The PDK used here is ASAP7 with modified .lib files: the timing, capacitance and power values were changed, while the .lef, .gds and wire RC files are unchanged. All results below are for the modified .lib, and differ from what the original PDK gives.

--- config.mk ---
export PLATFORM = asap7
export DESIGN_NAME = alu_arbiter_flat
export DESIGN_NICKNAME = d
export VERILOG_FILES = /design/src/rtl/alu_arbiter_if.sv /design/src/rtl/alu_arbiter.sv /design/src/flat_wrapper.sv
export SDC_FILE = /design/constraint.sdc
export NUM_CORES = 1
export LEC_CHECK = 0
export BC_NLDM_LIB_FILES = /design/modified/asap7sc7p5t_AO_RVT_FF_nldm_211120.lib /design/modified/asap7sc7p5t_INVBUF_RVT_FF_nldm_220122.lib /design/modified/asap7sc7p5t_OA_RVT_FF_nldm_211120.lib /design/modified/asap7sc7p5t_SIMPLE_RVT_FF_nldm_211120.lib /design/modified/asap7sc7p5t_SEQ_RVT_FF_nldm_220123.lib
export BUFFER_PORTS_ARGS = -buffer_cell BUFx2_ASAP7_75t_R
export CAP_MARGIN = 10
export CORE_MARGIN = 1
export CORE_UTILIZATION = 50
export CORNER = BC
export DETAILED_ROUTE_END_ITERATION = 10
export PLACE_DENSITY = 0.83
export SYNTH_ARGS = -nofsm -noshare
export SYNTH_HDL_FRONTEND = slang
export SYNTH_SLANG_ARGS = --single-unit
--- constraint.sdc ---
# times in ps, capacitances in fF
create_clock -name clk -period 370 [get_ports clk]
set_clock_uncertainty 15 [all_clocks]
set_input_delay 74 -clock clk [delete_from_list [all_inputs] [get_ports clk]]
set_output_delay 74 -clock clk [all_outputs]
set_load 10 [all_outputs]
--- src/rtl/alu_arbiter_if.sv ---
// Bundle of the two requester ports, the shared ALU port and the response port.
// The slave modport is the arbiter view; the master modport is the requester/ALU/consumer view.
interface alu_arbiter_if #(parameter int WIDTH = 64);
  logic             req0_valid;
  logic             req0_ready;
  logic [WIDTH-1:0] req0_a;
  logic [WIDTH-1:0] req0_b;
  logic [3:0]       req0_sel;
  logic             req1_valid;
  logic             req1_ready;
  logic [WIDTH-1:0] req1_a;
  logic [WIDTH-1:0] req1_b;
  logic [3:0]       req1_sel;
  logic [WIDTH-1:0] alu_a;
  logic [WIDTH-1:0] alu_b;
  logic [3:0]       alu_sel;
  logic [WIDTH-1:0] alu_out;
  logic             alu_cout;
  logic             alu_z;
  logic             rsp_valid;
  logic             rsp_ready;
  logic             rsp_id;
  logic [WIDTH-1:0] rsp_result;
  logic             rsp_cout;
  logic             rsp_z;

  modport slave (
    input  req0_valid, req0_a, req0_b, req0_sel,
    input  req1_valid, req1_a, req1_b, req1_sel,
    input  alu_out, alu_cout, alu_z, rsp_ready,
    output req0_ready, req1_ready, alu_a, alu_b, alu_sel,
    output rsp_valid, rsp_id, rsp_result, rsp_cout, rsp_z
  );

  modport master (
    output req0_valid, req0_a, req0_b, req0_sel,
    output req1_valid, req1_a, req1_b, req1_sel,
    output alu_out, alu_cout, alu_z, rsp_ready,
    input  req0_ready, req1_ready, alu_a, alu_b, alu_sel,
    input  rsp_valid, rsp_id, rsp_result, rsp_cout, rsp_z
  );
endinterface

--- src/rtl/alu_arbiter.sv ---
// Round-robin arbiter sharing one ALU between two requesters (IDLE -> EXEC -> RESP).
// Define ALU_ARBITER_STATS_EN to add per-requester accept counters grant_cnt0/grant_cnt1.
module alu_arbiter #(
  parameter int WIDTH = 64
) (
  input  logic         clk,
  input  logic         rst,
  alu_arbiter_if.slave bus,
  output logic [1:0]   dbg_state_o
`ifdef ALU_ARBITER_STATS_EN
  ,
  output logic [31:0]  grant_cnt0,
  output logic [31:0]  grant_cnt1
`endif
);
  // Handshakes: a transfer happens in a cycle where valid and ready are both high;
  // reqN_ready may depend on reqN_valid, and rsp_valid holds with its payload until rsp_ready.
  typedef enum logic [1:0] {
    IDLE = 2'd0,
    EXEC = 2'd1,
    RESP = 2'd2
  } state_e;

  state_e           state_q;
  logic             last_grant_q;
  logic [WIDTH-1:0] alu_a_q;
  logic [WIDTH-1:0] alu_b_q;
  logic [3:0]       alu_sel_q;
  logic             rsp_valid_q;
  logic             rsp_id_q;
  logic [WIDTH-1:0] rsp_result_q;
  logic             rsp_cout_q;
  logic             rsp_z_q;
  logic             grant0;
  logic             grant1;
  logic             accept;

  // On a tie the requester that did not win last time is chosen.
  always_comb begin
    grant0 = 1'b0;
    grant1 = 1'b0;
    if (state_q == IDLE && !rst) begin
      grant0 = bus.req0_valid && (!bus.req1_valid || last_grant_q);
      grant1 = bus.req1_valid && (!bus.req0_valid || !last_grant_q);
    end
  end

  assign accept         = grant0 | grant1;
  assign bus.req0_ready = grant0;
  assign bus.req1_ready = grant1;
  assign bus.alu_a      = alu_a_q;
  assign bus.alu_b      = alu_b_q;
  assign bus.alu_sel    = alu_sel_q;
  assign bus.rsp_valid  = rsp_valid_q;
  assign bus.rsp_id     = rsp_id_q;
  assign bus.rsp_result = rsp_result_q;
  assign bus.rsp_cout   = rsp_cout_q;
  assign bus.rsp_z      = rsp_z_q;
  assign dbg_state_o    = state_q;

  always_ff @(posedge clk) begin
    if (rst) begin
      state_q      <= IDLE;
      last_grant_q <= 1'b1;
      alu_a_q      <= '0;
      alu_b_q      <= '0;
      alu_sel_q    <= 4'b0000;
      rsp_valid_q  <= 1'b0;
      rsp_id_q     <= 1'b0;
      rsp_result_q <= '0;
      rsp_cout_q   <= 1'b0;
      rsp_z_q      <= 1'b0;
    end else begin
      case (state_q)
        IDLE: begin
          if (accept) begin
            state_q      <= EXEC;
            last_grant_q <= grant1;
            rsp_id_q     <= grant1;
            alu_a_q      <= grant1 ? bus.req1_a : bus.req0_a;
            alu_b_q      <= grant1 ? bus.req1_b : bus.req0_b;
            alu_sel_q    <= grant1 ? bus.req1_sel : bus.req0_sel;
          end
        end
        EXEC: begin
          // Carry-out is only meaningful for ADD; other opcodes report 0.
          state_q      <= RESP;
          rsp_valid_q  <= 1'b1;
          rsp_result_q <= bus.alu_out;
          rsp_z_q      <= bus.alu_z;
          rsp_cout_q   <= (alu_sel_q == 4'b0010) && bus.alu_cout;
        end
        RESP: begin
          if (bus.rsp_ready) begin
            state_q     <= IDLE;
            rsp_valid_q <= 1'b0;
          end
        end
        default: state_q <= IDLE;
      endcase
    end
  end

`ifdef ALU_ARBITER_STATS_EN
  logic [31:0] grant_cnt0_q;
  logic [31:0] grant_cnt1_q;

  always_ff @(posedge clk) begin
    if (rst) begin
      grant_cnt0_q <= '0;
      grant_cnt1_q <= '0;
    end else begin
      if (grant0) grant_cnt0_q <= grant_cnt0_q + 32'd1;
      if (grant1) grant_cnt1_q <= grant_cnt1_q + 32'd1;
    end
  end

  assign grant_cnt0 = grant_cnt0_q;
  assign grant_cnt1 = grant_cnt1_q;
`endif
endmodule

--- src/flat_wrapper.sv ---
// flat-port wrapper written by rule: the top's interface ports become plain ports
module alu_arbiter_flat 
#(
  parameter int WIDTH = 64
)
  (clk, rst, dbg_state_o, bus_req0_valid, bus_req0_a, bus_req0_b, bus_req0_sel, bus_req1_valid, bus_req1_a, bus_req1_b, bus_req1_sel, bus_alu_out, bus_alu_cout, bus_alu_z, bus_rsp_ready, bus_req0_ready, bus_req1_ready, bus_alu_a, bus_alu_b, bus_alu_sel, bus_rsp_valid, bus_rsp_id, bus_rsp_result, bus_rsp_cout, bus_rsp_z);
  alu_arbiter_if #(.WIDTH(WIDTH)) bus_i ();
  input  logic clk;
  input  logic rst;
  output logic [1:0] dbg_state_o;
  input wire logic [$bits(bus_i.req0_valid)-1:0] bus_req0_valid;
  input wire logic [$bits(bus_i.req0_a)-1:0] bus_req0_a;
  input wire logic [$bits(bus_i.req0_b)-1:0] bus_req0_b;
  input wire logic [$bits(bus_i.req0_sel)-1:0] bus_req0_sel;
  input wire logic [$bits(bus_i.req1_valid)-1:0] bus_req1_valid;
  input wire logic [$bits(bus_i.req1_a)-1:0] bus_req1_a;
  input wire logic [$bits(bus_i.req1_b)-1:0] bus_req1_b;
  input wire logic [$bits(bus_i.req1_sel)-1:0] bus_req1_sel;
  input wire logic [$bits(bus_i.alu_out)-1:0] bus_alu_out;
  input wire logic [$bits(bus_i.alu_cout)-1:0] bus_alu_cout;
  input wire logic [$bits(bus_i.alu_z)-1:0] bus_alu_z;
  input wire logic [$bits(bus_i.rsp_ready)-1:0] bus_rsp_ready;
  output wire logic [$bits(bus_i.req0_ready)-1:0] bus_req0_ready;
  output wire logic [$bits(bus_i.req1_ready)-1:0] bus_req1_ready;
  output wire logic [$bits(bus_i.alu_a)-1:0] bus_alu_a;
  output wire logic [$bits(bus_i.alu_b)-1:0] bus_alu_b;
  output wire logic [$bits(bus_i.alu_sel)-1:0] bus_alu_sel;
  output wire logic [$bits(bus_i.rsp_valid)-1:0] bus_rsp_valid;
  output wire logic [$bits(bus_i.rsp_id)-1:0] bus_rsp_id;
  output wire logic [$bits(bus_i.rsp_result)-1:0] bus_rsp_result;
  output wire logic [$bits(bus_i.rsp_cout)-1:0] bus_rsp_cout;
  output wire logic [$bits(bus_i.rsp_z)-1:0] bus_rsp_z;
  assign bus_i.req0_valid = bus_req0_valid;
  assign bus_i.req0_a = bus_req0_a;
  assign bus_i.req0_b = bus_req0_b;
  assign bus_i.req0_sel = bus_req0_sel;
  assign bus_i.req1_valid = bus_req1_valid;
  assign bus_i.req1_a = bus_req1_a;
  assign bus_i.req1_b = bus_req1_b;
  assign bus_i.req1_sel = bus_req1_sel;
  assign bus_i.alu_out = bus_alu_out;
  assign bus_i.alu_cout = bus_alu_cout;
  assign bus_i.alu_z = bus_alu_z;
  assign bus_i.rsp_ready = bus_rsp_ready;
  assign bus_req0_ready = bus_i.req0_ready;
  assign bus_req1_ready = bus_i.req1_ready;
  assign bus_alu_a = bus_i.alu_a;
  assign bus_alu_b = bus_i.alu_b;
  assign bus_alu_sel = bus_i.alu_sel;
  assign bus_rsp_valid = bus_i.rsp_valid;
  assign bus_rsp_id = bus_i.rsp_id;
  assign bus_rsp_result = bus_i.rsp_result;
  assign bus_rsp_cout = bus_i.rsp_cout;
  assign bus_rsp_z = bus_i.rsp_z;
  alu_arbiter #(.WIDTH(WIDTH)) u_core (.clk(clk), .rst(rst), .bus(bus_i), .dbg_state_o(dbg_state_o));
endmodule
--- asap7_excerpts/config.mk ---
# Excerpt of asap7/config.mk
# A value set with ?= is a default, which the design's own settings replace.
export DONT_USE_CELLS          = *x1p*_ASAP7* *xp*_ASAP7*
export DONT_USE_CELLS          += SDF* ICG*
export PLACE_DENSITY ?= 0.60
export MIN_ROUTING_LAYER       ?= M2
export MIN_CLK_ROUTING_LAYER   ?= M4
export MAX_ROUTING_LAYER       ?= M7
--- asap7_excerpts/tech.lef ---
# Excerpt of asap7/lef/asap7_tech_1x_201209.lef
LAYER M2
  TYPE ROUTING ;
  DIRECTION HORIZONTAL ;
  WIDTH 0.018 ;
  PITCH 0.045 0.036 ;
END M2
LAYER M3
  TYPE ROUTING ;
  DIRECTION VERTICAL ;
  PITCH 0.036 ;
  WIDTH 0.018 ;
END M3
LAYER M4
  TYPE ROUTING ;
  DIRECTION HORIZONTAL ;
  PITCH 0.048 ;
  WIDTH 0.024 ;
END M4
LAYER M5
  TYPE ROUTING ;
  DIRECTION VERTICAL ;
  PITCH 0.048 ;
  WIDTH 0.024 ;
END M5
LAYER M6
  TYPE ROUTING ;
  DIRECTION HORIZONTAL ;
  PITCH 0.064 ;
  WIDTH 0.032 ;
END M6
LAYER M7
  TYPE ROUTING ;
  DIRECTION VERTICAL ;
  PITCH 0.064 ;
  WIDTH 0.032 ;
  TYPE ROUTING ;
  DIRECTION VERTICAL ;
END M7
# Excerpt of asap7/lef/asap7sc7p5t_28_R_1x_220121a.lef
SITE asap7sc7p5t
  CLASS CORE ;
  SIZE 0.054 BY 0.270 ;
END asap7sc7p5t
--- asap7_excerpts/setRC.tcl ---
# Excerpt of asap7/setRC.tcl
# Resistance in kohm and capacitance in fF, per um of wire. Final timing uses extracted values instead.
set_layer_rc -layer M2 -resistance 4.62311E-02 -capacitance 1.84542E-01
set_layer_rc -layer M3 -resistance 3.63251E-02 -capacitance 1.53955E-01
set_layer_rc -layer M4 -resistance 2.03083E-02 -capacitance 1.89434E-01
set_layer_rc -layer M5 -resistance 1.93005E-02 -capacitance 1.71593E-01
set_layer_rc -layer M6 -resistance 1.18619E-02 -capacitance 1.76146E-01
set_layer_rc -layer M7 -resistance 1.25311E-02 -capacitance 1.47030E-01
set_wire_rc -signal -resistance 3.23151E-02 -capacitance 1.73323E-01
set_wire_rc -clock -resistance 5.13971E-02 -capacitance 1.44549E-01
--- asap7_excerpts/modified/cells.lib ---
/* Modified .lib (not the original ASAP7 values) */
/* Excerpt of the modified library that the flow read. Cells: for some kinds of gate, the type with
   the most instances after synthesis (run 1). Some cells of the worst setup path after synthesis
   (run 1) are included. Delay tables are given for some arcs of that path, cut to the rows and
   columns near its slews and loads. Where several tables fit an arc's edges, the slowest sets its
   delay; tables that set no delay on this path are left out. The other tables are samples, cut to
   their first index points. Units and nominal conditions, the same in each file, are given once.
   Other cells, attributes and tables are omitted. */
/* /design/modified/asap7sc7p5t_AO_RVT_FF_nldm_211120.lib (modified) */
library (asap7sc7p5t_AO_RVT_FF_nldm_211120) {
  delay_model : table_lookup;
  capacitive_load_unit (1,ff);
  leakage_power_unit : "1pW";
  time_unit : "1ps";
  voltage_unit : "1V";
  nom_voltage : 0.77;
  lu_table_template (delay_template_7x7_x1) {
    variable_1 : input_net_transition;
    variable_2 : total_output_net_capacitance;
  }
  power_lut_template (power_template_7x7_x1) {
    variable_1 : input_transition_time;
    variable_2 : total_output_net_capacitance;
  }
  cell (AO21x1_ASAP7_75t_R) {
    area : 0.08748;
    leakage_power () {
      value : 152.548;
    }
    pin (Y) {
      direction : output;
      function : "(A1 * A2) + (B)";
      timing () {
        related_pin : "A1";
        timing_sense : positive_unate;
        timing_type : combinational;
        cell_rise (delay_template_7x7_x1) {
          index_1 ("5, 10");
          index_2 ("0.72, 1.44, 2.88");
          values ( \
            "11.8133, 13.9926, 17.896", \
            "12.6544, 14.8373, 18.7356" \
          );
        }
      }
      internal_power () {
        related_pin : "B";
        when : "(!A1 * !A2)";
        rise_power (power_template_7x7_x1) {
          index_1 ("5, 10");
          index_2 ("0.72, 1.44, 2.88");
          values ( \
            "0.0834572, 0.0873834, 0.0907883", \
            "0.0794499, 0.0826807, 0.0862049" \
          );
        }
      }
    }
    pin (A1) {
      direction : input;
      capacitance : 0.725409;
      rise_capacitance : 0.725409;
      fall_capacitance : 0.715568;
    }
    pin (A2) {
      direction : input;
      capacitance : 0.741982;
      rise_capacitance : 0.741982;
      fall_capacitance : 0.741781;
    }
    pin (B) {
      direction : input;
      capacitance : 0.742322;
      rise_capacitance : 0.733377;
      fall_capacitance : 0.742322;
    }
  }
}
/* /design/modified/asap7sc7p5t_INVBUF_RVT_FF_nldm_220122.lib (modified) */
library (asap7sc7p5t_INVBUF_RVT_FF_nldm_211120) {
  lu_table_template (delay_template_7x7_x1) {
    variable_1 : input_net_transition;
    variable_2 : total_output_net_capacitance;
  }
  cell (BUFx2_ASAP7_75t_R) {
    area : 0.0729;
    leakage_power () {
      value : 114.812;
    }
    pin (Y) {
      direction : output;
      function : "A";
      timing () {
        related_pin : "A";
        timing_sense : positive_unate;
        timing_type : combinational;
        cell_rise (delay_template_7x7_x1) {
          index_1 ("5, 10, 20");
          index_2 ("5.76, 11.52");
          values ( \
            "13.8578, 19.445", \
            "14.9656, 20.5518", \
            "16.9152, 22.5006" \
          );
        }
        cell_fall (delay_template_7x7_x1) {
          index_1 ("20, 40, 80");
          index_2 ("5.76, 11.52");
          values ( \
            "17.4012, 22.3675", \
            "21.0106, 26.0422", \
            "25.9876, 31.1585" \
          );
        }
      }
    }
    pin (A) {
      direction : input;
      capacitance : 0.600124;
      rise_capacitance : 0.600124;
      fall_capacitance : 0.599774;
    }
  }
  cell (INVx1_ASAP7_75t_R) {
    area : 0.04374;
    leakage_power () {
      value : 67.5155;
    }
    pin (Y) {
      direction : output;
      function : "!A";
    }
    pin (A) {
      direction : input;
      capacitance : 0.642693;
      rise_capacitance : 0.642657;
      fall_capacitance : 0.642693;
    }
  }
  cell (INVx2_ASAP7_75t_R) {
    area : 0.05832;
    pin (Y) {
      direction : output;
      function : "!A";
      timing () {
        related_pin : "A";
        timing_sense : negative_unate;
        timing_type : combinational;
        cell_fall (delay_template_7x7_x1) {
          index_1 ("10, 20");
          index_2 ("2.88, 5.76, 11.52");
          values ( \
            "5.39018, 7.80962, 12.5259", \
            "6.89195, 9.9057, 14.7072" \
          );
        }
      }
    }
    pin (A) {
      direction : input;
      capacitance : 1.24122;
      rise_capacitance : 1.24032;
      fall_capacitance : 1.24122;
    }
  }
}
/* /design/modified/asap7sc7p5t_OA_RVT_FF_nldm_211120.lib (modified) */
library (asap7sc7p5t_OA_RVT_FF_nldm_211120) {
  lu_table_template (delay_template_7x7_x1) {
    variable_1 : input_net_transition;
    variable_2 : total_output_net_capacitance;
  }
  power_lut_template (power_template_7x7_x1) {
    variable_1 : input_transition_time;
    variable_2 : total_output_net_capacitance;
  }
  cell (OA211x2_ASAP7_75t_R) {
    area : 0.11664;
    leakage_power () {
      value : 112.067;
    }
    pin (Y) {
      direction : output;
      function : "(A1 * B * C) + (A2 * B * C)";
      timing () {
        related_pin : "C";
        timing_sense : positive_unate;
        timing_type : combinational;
        when : "(A1 * A2 * B)";
        cell_fall (delay_template_7x7_x1) {
          index_1 ("10, 20, 40");
          index_2 ("2.88, 5.76, 11.52");
          values ( \
            "32.5359, 37.302, 45.2529", \
            "35.9201, 40.6706, 48.6588", \
            "43.2297, 47.9666, 55.9179" \
          );
        }
      }
      internal_power () {
        related_pin : "C";
        when : "(!A1 * A2 * B)";
        rise_power (power_template_7x7_x1) {
          index_1 ("5, 10, 20");
          index_2 ("1.44, 2.88, 5.76");
          values ( \
            "0.239452, 0.245712, 0.255347", \
            "0.237232, 0.24328, 0.252997", \
            "0.234476, 0.239585, 0.242565" \
          );
        }
      }
    }
    pin (A1) {
      direction : input;
      capacitance : 0.633164;
      rise_capacitance : 0.627868;
      fall_capacitance : 0.633164;
    }
    pin (A2) {
      direction : input;
      capacitance : 0.66739;
      rise_capacitance : 0.666978;
      fall_capacitance : 0.66739;
    }
    pin (B) {
      direction : input;
      capacitance : 0.51131;
      rise_capacitance : 0.51131;
      fall_capacitance : 0.50344;
    }
    pin (C) {
      direction : input;
      capacitance : 0.523295;
      rise_capacitance : 0.523295;
      fall_capacitance : 0.513796;
    }
  }
}
/* /design/modified/asap7sc7p5t_SIMPLE_RVT_FF_nldm_211120.lib (modified) */
library (asap7sc7p5t_SIMPLE_RVT_FF_nldm_250407) {
  lu_table_template (delay_template_7x7) {
    variable_1 : input_net_transition;
    variable_2 : total_output_net_capacitance;
  }
  cell (AND3x1_ASAP7_75t_R) {
    area : 0.08748;
    pin (Y) {
      direction : output;
      function : "(A * B * C)";
      timing () {
        related_pin : "C";
        timing_sense : positive_unate;
        timing_type : combinational;
        cell_fall (delay_template_7x7) {
          index_1 ("10, 20");
          index_2 ("2.88, 5.76");
          values ( \
            "17.6621, 24.0926", \
            "20.451, 26.8847" \
          );
        }
      }
    }
    pin (A) {
      direction : input;
      capacitance : 0.816653;
      rise_capacitance : 0.815527;
      fall_capacitance : 0.816653;
    }
    pin (B) {
      direction : input;
      capacitance : 0.765559;
      rise_capacitance : 0.765559;
      fall_capacitance : 0.751595;
    }
    pin (C) {
      direction : input;
      capacitance : 0.806771;
      rise_capacitance : 0.806771;
      fall_capacitance : 0.791848;
    }
  }
  cell (AND5x1_ASAP7_75t_R) {
    area : 0.11664;
    cell_leakage_power : 89.3273;
    leakage_power () {
      value : 89.3273;
    }
    pin (Y) {
      direction : output;
      function : "(A * B * C * D * E)";
    }
    pin (A) {
      direction : input;
      capacitance : 0.707226;
      rise_capacitance : 0.704893;
      fall_capacitance : 0.707226;
    }
    pin (B) {
      direction : input;
      capacitance : 0.651299;
      rise_capacitance : 0.651299;
      fall_capacitance : 0.638635;
    }
    pin (C) {
      direction : input;
      capacitance : 0.649533;
      rise_capacitance : 0.649533;
      fall_capacitance : 0.63574;
    }
    pin (D) {
      direction : input;
      capacitance : 0.64913;
      rise_capacitance : 0.64913;
      fall_capacitance : 0.634581;
    }
    pin (E) {
      direction : input;
      capacitance : 0.700506;
      rise_capacitance : 0.700506;
      fall_capacitance : 0.684871;
    }
  }
  cell (NAND2x1_ASAP7_75t_R) {
    area : 0.08748;
    cell_leakage_power : 150.427;
    leakage_power () {
      value : 150.427;
    }
    pin (Y) {
      direction : output;
      function : "(!A) + (!B)";
      timing () {
        related_pin : "A";
        timing_sense : negative_unate;
        timing_type : combinational;
        cell_rise (delay_template_7x7) {
          index_1 ("5, 10");
          index_2 ("0.72, 1.44");
          values ( \
            "6.04885, 7.61062", \
            "7.3273, 8.8984" \
          );
        }
      }
    }
    pin (A) {
      direction : input;
      capacitance : 1.43504;
      rise_capacitance : 1.43504;
      fall_capacitance : 1.39026;
    }
    pin (B) {
      direction : input;
      capacitance : 1.43713;
      rise_capacitance : 1.43499;
      fall_capacitance : 1.43713;
    }
  }
  cell (NOR2x1_ASAP7_75t_R) {
    area : 0.08748;
    cell_leakage_power : 51.3776;
    leakage_power () {
      value : 51.3776;
    }
    pin (Y) {
      direction : output;
      function : "(!A * !B)";
      timing () {
        related_pin : "A";
        timing_sense : negative_unate;
        timing_type : combinational;
        cell_rise (delay_template_7x7) {
          index_1 ("5, 10");
          index_2 ("0.72, 1.44, 2.88");
          values ( \
            "7.2763, 9.30214, 13.2644", \
            "8.58328, 10.6738, 14.6559" \
          );
        }
      }
    }
    pin (A) {
      direction : input;
      capacitance : 1.13302;
      rise_capacitance : 1.09486;
      fall_capacitance : 1.13302;
    }
    pin (B) {
      direction : input;
      capacitance : 1.14836;
      rise_capacitance : 1.14836;
      fall_capacitance : 1.14632;
    }
  }
  cell (OR3x1_ASAP7_75t_R) {
    area : 0.08748;
    cell_leakage_power : 87.368;
    leakage_power () {
      value : 87.368;
    }
    pin (Y) {
      direction : output;
      function : "(A) + (B) + (C)";
      timing () {
        related_pin : "A";
        timing_sense : positive_unate;
        timing_type : combinational;
        cell_rise (delay_template_7x7) {
          index_1 ("5, 10");
          index_2 ("0.72, 1.44");
          values ( \
            "10.8842, 13.152", \
            "12.4175, 14.6882" \
          );
        }
      }
    }
    pin (A) {
      direction : input;
      capacitance : 0.705991;
      rise_capacitance : 0.705991;
      fall_capacitance : 0.704664;
    }
    pin (B) {
      direction : input;
      capacitance : 0.662242;
      rise_capacitance : 0.649577;
      fall_capacitance : 0.662242;
    }
    pin (C) {
      direction : input;
      capacitance : 0.697969;
      rise_capacitance : 0.683816;
      fall_capacitance : 0.697969;
    }
  }
}
/* /design/modified/asap7sc7p5t_SEQ_RVT_FF_nldm_220123.lib (modified) */
library (asap7sc7p5t_SEQ_RVT_FF_nldm_220123) {
  lu_table_template (delay_template_7x7) {
    variable_1 : input_net_transition;
    variable_2 : total_output_net_capacitance;
  }
  power_lut_template (passive_power_template_7x1) {
    variable_1 : input_transition_time;
  }
  cell (DFFHQNx1_ASAP7_75t_R) {
    area : 0.2916;
    leakage_power () {
      value : 310.438;
    }
    pin (QN) {
      direction : output;
      function : "IQN";
      timing () {
        related_pin : "CLK";
        timing_sense : non_unate;
        timing_type : rising_edge;
        cell_rise (delay_template_7x7) {
          index_1 ("5, 10, 20");
          index_2 ("0.72, 1.44");
          values ( \
            "33.4174, 36.7153", \
            "34.9745, 38.2331", \
            "37.5128, 40.8128" \
          );
        }
      }
    }
    pin (CLK) {
      direction : input;
      capacitance : 0.563771;
      rise_capacitance : 0.558845;
      fall_capacitance : 0.563771;
      internal_power () {
        when : "(!D * !QN)";
        fall_power (passive_power_template_7x1) {
          index_1 ("5, 10, 20");
          values ( \
            "0.620447, 0.615439, 0.610982" \
          );
        }
      }
    }
    pin (D) {
      direction : input;
      capacitance : 0.671058;
      rise_capacitance : 0.671058;
      fall_capacitance : 0.668796;
    }
    ff (IQN,IQNN) {
      clocked_on : "CLK";
      next_state : "!D";
    }
  }
}
# results with the modified .lib
# Word level (Yosys, flattened, before mapping)

Index checks and enable logic that the tools add are counted.

Logic and storage cells: 41
Register bits: 203
Input bits: 335
Output and inout port bits: 204

Muxes and demuxes: 10
Bitwise logic cells: 1
Equality and inequality tests: 5
Reduce and logical (&&, ||, !) cells: 15

Operators with widths:

| kind               | number |
|---|---|
| $mux 64            | 2 |
| $pmux 2 s3         | 1 |
| $reduce_and 2->1   | 3 |
| $eq 4x2->1 const B | 1 |
| $logic_and 1x1->1  | 4 |
| $logic_not 1->1    | 4 |
| $mux 2             | 2 |
| $mux 4             | 1 |
| $mux 1             | 3 |
| $eq 2x1->1 const B | 1 |
| $eq 2x2->1 const B | 1 |
| $logic_not 2->1    | 1 |
| $logic_or 1x1->1   | 2 |
| $ne 2x1->1 const B | 1 |
| $ne 2x2->1 const B | 1 |
| $pmux 1 s2         | 1 |
| $reduce_bool 2->1  | 1 |
| $or 1x1->1         | 1 |

# Depth between registers and ports, before layout

Gate-level depths: netlist (run 1).

Depth after elaboration: 7
Depth in mapped cells: 8
Depth with buffers taken out: 4

# Worst setup path after synthesis (run 1)

OpenSTA, ideal clock, no wires.

Kind: input to output
From: input rst
To: output bus_req0_ready
Stages: 5
Data required time: 281.0 ps
Arrival: 181.5 ps
Path buffers: 2
Setup slack: 99.5 ps
Path through: BUFx2 -> INVx2 -> AND3x1 -> BUFx2 -> OA211x2

Cells in the longest elaborated chain, start to end: 3

Ends and longest elaborated chain:

| element            | line               | RTL |
|---|---|---|
| start: declaration | flat_wrapper.sv:9  | `input logic rst;` |
| $logic_not 1->1    | alu_arbiter.sv:42  | `if (state_q == IDLE && !rst) begin` |
| $logic_and 1x1->1  | alu_arbiter.sv:42  |  |
| $mux 1             | alu_arbiter.sv:42  |  |
| end: declaration   | flat_wrapper.sv:23 | `output wire logic [$bits(bus_i.req0_ready)-1:0] bus_req0_ready;` |

Every way passes these cells.

# Worst setup path after layout (run 1)

From: input bus_req1_valid
To: output bus_req1_ready

Cells in the longest elaborated chain, start to end: 2

Ends and longest elaborated chain:

| element            | line               | RTL |
|---|---|---|
| start: declaration | flat_wrapper.sv:15 | `input wire logic [$bits(bus_i.req1_valid)-1:0] bus_req1_valid;` |
| $logic_and 1x1->1  | alu_arbiter.sv:44  | `grant1 = bus.req1_valid && (!bus.req0_valid \|\| !last_grant_q);` |
| $mux 1             | alu_arbiter.sv:42  |  |
| end: declaration   | flat_wrapper.sv:24 | `output wire logic [$bits(bus_i.req1_ready)-1:0] bus_req1_ready;` |

Every way passes these cells.

# Use of the excerpt's cells after synthesis (run 1)

Instances and area:

| cell                          | number | area of all instances (um^2) |
|---|---|---|
| OA211x2                       | 331    | 38.608 |
| INVx1                         | 205    | 8.967 |
| DFFHQNx1                      | 203    | 59.195 |
| AO21x1                        | 200    | 17.496 |
| NAND2x1                       | 133    | 11.635 |
| BUFx2                         | 130    | 9.477 |
| OR3x1                         | 3      | 0.262 |
| NOR2x1                        | 2      | 0.175 |
| INVx2                         | 2      | 0.117 |
| AND5x1                        | 1      | 0.117 |
| AND3x1                        | 1      | 0.087 |
| types not in the excerpt (10) | 170    | 17.394 |
| all cells                     | 1381   | 163.529 |

# Slew, load and delay along the worst setup path after synthesis (run 1)

OpenSTA, ideal clock, no wires.

Kind: input to output
Arrival at the input port: 74.0 ps

Arc by arc:

| cell    | timing arc | edges        | input slew (ps) | load capacitance (fF) | arc delay (ps) | arrival at the output (ps) |
|---|---|---|---|---|---|---|
| BUFx2   | A -> Y     | rise -> rise | 0.0             | 5.96                  | 12.9           | 86.9 |
| INVx2   | A -> Y     | rise -> fall | 14.8            | 6.19                  | 9.2            | 96.1 |
| AND3x1  | C -> Y     | fall -> fall | 12.5            | 4.20                  | 21.3           | 117.4 |
| BUFx2   | A -> Y     | fall -> fall | 21.6            | 6.14                  | 18.0           | 135.4 |
| OA211x2 | C -> Y     | fall -> fall | 13.3            | 11.29                 | 46.0           | 181.5 |

Arrival: 181.5 ps
Data required time: 281.0 ps
Setup slack: 99.5 ps

# results with the modified .lib
==> results by group, run 1 <==
Critical path
  – Required @ worst endpoint: 281 ps
  – Most frequent cell on the critical path: BUFx2
  – Data arrival, critical path: between 150 and 200 ps
  – Worst path slowest cell: AO21x2
  – Critical-path maximum fanout: 26
  – Number of buffers and inverters on the critical path: 3
  – Critical path launch point: bus_req1_valid
  – Setup Crit Path Kind: primary input to output port
  – Reg2Reg Launch Point: u_core.dbg_state_o[1]
  – Family with the most delay on the worst path: buffers and inverters
  – Delay of the slowest critical-path stage: 40 ps
  – Startpoint class of the critical path: primary input
  – Crit end category: output port
  – List of cells traversed by the critical path: BUFx2 > INVx1 > AO21x2 > NOR2x1 > BUFx2

Drt
  – Length of routed wiring on M2: about 1700 microns
  – Top Layer Used: M5
  – Post-DRT Antenna Nets: 0
  – Wire length on M4: around 830 microns
  – Initial DRC count: between 500 and 600
  – Wire length per cell: 2.55 microns
  – Average vias per placed instance: 7.68
  – Router iterations before antenna repair: 4
  – M3 wire len: 2160 microns
  – Total number of vias: 15,013
  – Total Routed Length: 4990 microns
  – DRC Markers: 0

Placed design
  – Area post-placement: 196 sq um
  – RePlAce Congestion: 0.597
  – Buffers on Ports: 538
  – Half-perimeter wire length of the detailed placement result: 3450 microns

STA
  – Number of setup violations in the final report: 0
  – Final setup TNS: 0 ps
  – Achievable clock frequency: 3470 MHz
  – Worst Tran Pin Value: slightly above 300 ps
  – Final hold violations: 0
  – Relative max-transition margin: 3.96%
  – Final number of max-transition violations: 0
  – Period minus WS final: 289 ps
  – RSZ-0062 raised after global routing: false
  – Final period util: 78.0%

Clock tree
  – Number of buffers created by CTS: 25
  – Clock tree from TritonCTS: done
  – # Post-CTS Setup Buffers: 0
  – Clock tree buffer depth: 3
  – H-tree depth: 1
  – Clock tree sinks: 203
  – Root cell of the clock tree: BUFx4
  – Cts repair resizes: 0
  – Hold buffers post-CTS: 0
  – Later-pin clock latency in the skew report: ~51 ps
  – Clock-pin slew on the worst setup and hold paths: 9 ps

Synthesis
  – Dominant cells by area after synthesis: DFFHQNx1 36%, OA211x2 24%, AO21x1 11%
  – Unique cell type count in the Yosys netlist: 21
  – Commonest cells in the netlist: 331 x OA211x2, 205 x INVx1, 203 x DFFHQNx1
  – Share of the synthesized area in the top cell type: a little over a third
  – Post-synthesis instance area: 164 sq um
  – Count leader, synth: OA211x2
  – Warning count from the yosys run: 1
  – Yosys reg bits: 203
  – Yosys top cell by area: DFFHQNx1
  – Commonest register cell after synthesis: DFFHQNx1
  – Syn Inst Count: 1,381
  – Synthesized netlist net count: 1,716
  – Proportion of register bits with asynchronous set or reset after synthesis: 0%
  – Sequential cell area fraction in the yosys report: 36.2%
  – Mean instance size in the synthesized netlist: ~0.12 sq um

Worst hold path
  – Min-delay src: rst
  – Hold crit path type: primary input to register

Power and ir drop
  – PD cells: 12,600 mW/mm^2
  – Clock network power share: between 20% and 30%
  – Leakage power: around 190 nW
  – Sw Share: 39.9%
  – Internal power summed over all cells: 0.00154 W
  – Switching component of the power: between 0.001 and 0.0015 W
  – Seq pwr share: between 30% and 40%
  – VDD IR-drop max: 2.99 mV
  – Power Total: 0.00256 W
  – Gate power share: about two fifths

Global route
  – Global-route usage over all layers: about 14%
  – Gr ovfl total: 0
  – Global-route wire length before repair: ~7400 microns
  – Maximum number of pins on one net before global-route repair: 199
  – Via count of the first global-routing pass: 13,889

Cells and area
  – Fraction of layout instances using a drive strength above 1: 59.2%
  – Antenna cells: 0
  – Nets@finish: ~2,100
  – Layout Cell Area excl Fill: 203 sq um
  – Relative area change from synthesis to final layout: 24.1%

Run status
  – Run status: finished clean

Job
  – Max_cap viols: 0

Die
  – Vertical die dimension: 20.1 microns
  – Width of the die: 20.1 microns
  – # IOs: 539
  – FP Rows: 66
  – Initial Util: 50.9%
  – Die Area: 403 sq um
  – Std-Cell Core Area: 321 sq um
## metrics by stage
stage	util [%]	std cells	hold slack (ps)	setup slack, ps
global placement	61.1	1910	34.8	84.8
floorplan	-	1381	33.5	99.5
detailed placement	61.1	1910	35.1	84.3
finish	63.1	1956	22.2	81.5
global route	63.1	1956	20.6	78.2
CTS	63.0	1955	20.8	83.8
## routing by layer
metal  track usage [%]  vias to the layer above
M3                25.6                     1341
M1                   -                     5650
M6                   0                        0
M7                   0                        -
M2                31.3                     7750
M5                5.57                        0
M4                7.74                      272
## power groups by stage
stage / clock [W] / combinational [W] / sequential (W)
global route: 0.000718 / 0.00103 / 0.000870
finish: 0.000689 / 0.00101 / 0.000867
global placement: 0 / 0.000990 / 0.000883
detailed placement: 0 / 0.000993 / 0.000883
floorplan: 0 / 0.000803 / 0.000877
CTS: 0.000691 / 0.000996 / 0.000868
## area by class of cell
type	count	area (sq um)
fillers	1652	119
multi-input cells	809	82.6
flip-flops and latches	203	59.2
repair buffers	559	41.9
inverters	208	9.17
clock buffers	41	5.76
well taps	132	3.85
clock inverters	4	0.306
## final timing paths
check / to / cells after the start / slack [ps]
max: bus_req1_ready / 5 / 81
min: u_core.dbg_state_o[1] / 2 / 22
max reg2reg: u_core.bus.alu_a[32] / 4 / 101
min reg2reg: u_core.bus.rsp_id / 2 / 35
## flip-flops by register name (all words and copies together), names as in the netlist
name	count
u_core.bus.rsp_z	1
u_core.bus.rsp_id	1
u_core.bus.alu_b	64
u_core.last_grant_q	1
u_core.dbg_state_o	2
u_core.bus.rsp_cout	1
u_core.bus.alu_sel	4
u_core.bus.rsp_valid	1
u_core.bus.alu_a	64
u_core.bus.rsp_result	64
## logic make-up (layout without fill, tap and decap cells)
family | Yosys count | in the layout | synth area share (%)
compound gates | 667 | 667 | 42.9
simple gates | 142 | 142 | 7.62
flops | 203 | 203 | 36.2
buf+inv | 369 | 812 | 13.3
## cells in the final DEF (no fill, tap or decap)
master,instances
AO21x2,1
BUFx8,22
NAND2x1,133
OR3x1,2
AND5x1,1
BUFx16f,1
INVx4,1
INVx1,204
DFFHQNx2,2
OR4x2,1
BUFx4,3
BUFx6f,11
INVx2,3
OR2x2,1
OR3x4,1
DFFHQNx1,201
OA21x2,133
AOI21x1,1
BUFx4f,10
OA211x2,331
AND3x2,1
NOR2x1,2
BUFx3,9
AO21x1,199
AO221x1,1
BUFx2,544
OAI22x1,1
INVx3,4
Note: power is estimated with default switching activity, not from simulation.
==> run 2, diff against run 1 <==
- ABC_AREA: not set -> 1
- PLACE_DENSITY: 0.83 -> 0.82
- clock period: 370 -> 290 ps (I/O delays scaled with it)
# results with the modified .lib
==> results by group, run 2 <==
Die
  – Initial Util: 50.5% (-0.38 points)
  – Vertical die dimension: 21.3 microns (+6.0%)
  – Die Area: 453 sq um (+12%)
  – FP Rows: 71 (+7.6%)
  – Width of the die: 21.3 microns (+6.0%)
  – # IOs: 539 (unchanged)
  – Std-Cell Core Area: 369 sq um (+15%)

Critical path
  – Startpoint class of the critical path: register
  – Required @ worst endpoint: 217 ps (-64 ps)
  – Delay of the slowest critical-path stage: 58 ps (+19 ps)
  – Data arrival, critical path: 194 ps (-5 ps)
  – Crit end category: output port
  – Setup Crit Path Kind: register to output port
  – Family with the most delay on the worst path: flip-flops
  – Critical-path maximum fanout: 9 (-65%)
  – List of cells traversed by the critical path: NAND3x2 > NOR2x1 > BUFx2
  – Number of buffers and inverters on the critical path: 1 (-2)
  – Worst path slowest cell: DFFHQNx1

STA
  – Achievable clock frequency: 3740 MHz
  – Worst Tran Pin Value: 271 ps (-36.3 ps)
  – Final period util: 92.1%
  – RSZ-0062 raised after global routing: false
  – Period minus WS final: 267 ps
  – Post-Route Hold Slack: 3.56 ps (-18.7 ps)
  – Final hold violations: 0 (unchanged)
  – Number of setup violations in the final report: 0 (unchanged)
  – Final number of max-transition violations: 0 (unchanged)
  – Final setup TNS: 0 ps (unchanged)
  – Relative max-transition margin: 15.3% (+11 points)

Drt
  – Total number of vias: 14,643 (-2.5%)
  – Wire length per cell: 2.28 microns (-11%)
  – Wire length on M4: 659 microns (-21%)
  – Length of routed wiring on M2: 1640 microns (-1.9%)
  – Initial DRC count: 291 (-47%)
  – M3 wire len: 2180 microns (+1.3%)
  – DRC Markers: 0 (unchanged)
  – Post-DRT Antenna Nets: 0 (unchanged)
  – Average vias per placed instance: 6.86 (-11%)
  – Total Routed Length: 4870 microns (-2.4%)
  – Router iterations before antenna repair: 6 (+2)

Synthesis
  – Proportion of register bits with asynchronous set or reset after synthesis: 0% (unchanged)
  – Post-synthesis instance area: 186 sq um (+14%)
  – Commonest register cell after synthesis: DFFHQNx1
  – Dominant cells by area after synthesis: DFFHQNx1 32%, NAND3x1 23%, AOI21x1 8.5%
  – Syn Inst Count: 1,484 (+7.5%)
  – Count leader, synth: NAND3x1
  – Synthesized netlist net count: 1,819 (+6.0%)
  – Share of the synthesized area in the top cell type: 31.8% (-4.4 points)
  – Unique cell type count in the Yosys netlist: 19 (-9.5%)
  – Mean instance size in the synthesized netlist: 0.125 sq um (+5.9%)
  – Commonest cells in the netlist: 264 x NAND3x1, 257 x INVx1, 203 x DFFHQNx1
  – Yosys reg bits: 203 (unchanged)
  – Yosys top cell by area: DFFHQNx1
  – Warning count from the yosys run: 1 (unchanged)
  – Sequential cell area fraction in the yosys report: 31.8% (-4.4 points)

Cells and area
  – Commonest non-fill, non-tap cell in the layout: BUFx2
  – FF+latch area: 59.2 sq um (about the same)
  – Nets@finish: 2,313 (+8.0%)
  – Filler cells: 1,786 (+8.1%)
  – Fraction of layout instances using a drive strength above 1: 42.7% (-16 points)
  – Commonest cells after routing, fill and taps aside: 544 x BUFx2, 264 x NAND3x1, 257 x INVx1
  – Relative area change from synthesis to final layout: 24.4%
  – Utilization of the core after routing: 62.8% (-0.29 points)
  – Total area of multi-input combinational cells: 101 sq um (+22%)
  – Antenna cells: 0 (unchanged)

Global route
  – Via count of the first global-routing pass: 14,226 (+2.4%)
  – Gr ovfl total: 0 (unchanged)
  – Global-route usage over all layers: 12.6% (-1.6 points)
  – Global-route wire length before repair: 7450 microns (+0.12%)
  – Maximum number of pins on one net before global-route repair: 68 (-66%)

Clock tree
  – Clock tree from TritonCTS: done
  – Clock tree sinks: 203 (unchanged)
  – Cts repair resizes: 0 (unchanged)
  – Clock-pin slew on the worst setup and hold paths: 9 ps (about the same)
  – Clock tree buffer depth: 3 (unchanged)
  – Root cell of the clock tree: BUFx4
  – # Post-CTS Setup Buffers: 0 (unchanged)
  – H-tree depth: 1 (unchanged)
  – Later-pin clock latency in the skew report: 51 ps (about the same)
  – Number of buffers created by CTS: 25 (unchanged)

Run status
  – Run status: finished clean

Power and ir drop
  – Leakage power: 237 nW (+25%)
  – PD cells: 14,700 mW/mm^2 (+17%)
  – VDD IR-drop max: 4.26 mV (+42%)

Job
  – Max_cap viols: 0 (unchanged)

Worst hold path
  – Hold crit path type: primary input to register

Placed design
  – RePlAce Congestion: 0.588 (-1.5%)
  – Buffers on Ports: 538 (unchanged)
  – Half-perimeter wire length of the detailed placement result: 3790 microns (+9.8%)
## run 2: changes by cell type in the layout (fill, tap and decap cells not counted), moves of 13 or more
cell / before / now
OA211x2: 331 / 1
NAND3x1: 0 / 264
AO21x1: 199 / 2
AOI21x1: 1 / 136
OAI21x1: 0 / 135
INVx2: 3 / 82
INVx1: 204 / 257
BUFx3: 9 / 32
BUFx6f: 11 / 24
## run 2: final timing paths
kind	start	to	slack, ps	cells past startpoint
worst max register to register	u_core.last_grant_q	u_core.bus.alu_a[11]	44	7
worst min register to register	u_core.bus.rsp_valid	u_core.bus.rsp_valid	28	1
worst max-delay path	u_core.dbg_state_o[1]	bus_req0_ready	23	3
worst min-delay path	bus_alu_cout	u_core.bus.rsp_cout	4	3
## run 2: routing by layer
layer,global-route usage [%],vias up,part of all wire [%]
M4,5.23,368,14
M7,0,-,0
M1,-,5662,-
M6,0,4,0
M2,27.4,7485,34
M3,23.9,1120,45
M5,5.64,4,7.8
## run 2: worst register-to-register path, stage delays in order, from the launching register on
cell and delay [ps]:
DFFHQNx1 54, INVx1 11, AOI21x1 22, BUFx6f 21, NAND3x1 97, NAND3x1 10, NAND2x1 7, INVx1 4
## run 2: cell type report
| class | count | share of cell area [%] |
|---|---|---|
| multi-input cells | 815 | 43.5 |
| flip-flops and latches | 203 | 25.6 |
| repair buffers | 594 | 19.7 |
| inverters | 339 | 6.92 |
| clock buffers | 41 | 2.49 |
| well taps | 142 | 1.79 |
| clock inverters | 2 | 0.0630 |
## run 2: logic make-up after synthesis
logic type | share of synthesized area [%]
AND/OR/NAND/NOR | 29.8
flip-flops | 31.8
AO/OA/AOI/OAI | 24.4
buffers and inverters | 14.0
## run 2: report_power, final
part           internal (W)  switching [W]  total, W
clock              0.000450       0.000416  0.000865
combinational      0.000412        0.00102   0.00143
sequential          0.00104      0.0000742   0.00111
total               0.00190        0.00151   0.00341
## run 2: stage by stage
step	cell area, sq um	setup WS [ps]	std cells	total power [W]
after floorplan	186	79.3	1484	0.00224
after global placement	226	49.3	2092	0.00255
after detailed placement	226	47.0	2092	0.00256
after CTS	232	20.5	2136	0.00342
after global routing	232	10.1	2136	0.00350
final	232	22.8	2136	0.00341
## run 2: what timing repair did
action / in CTS / in global routing
hold buffers: 1 / 0
hold endpoints to repair: 1 / 0
endpoints found under the setup margin: 0 / 0
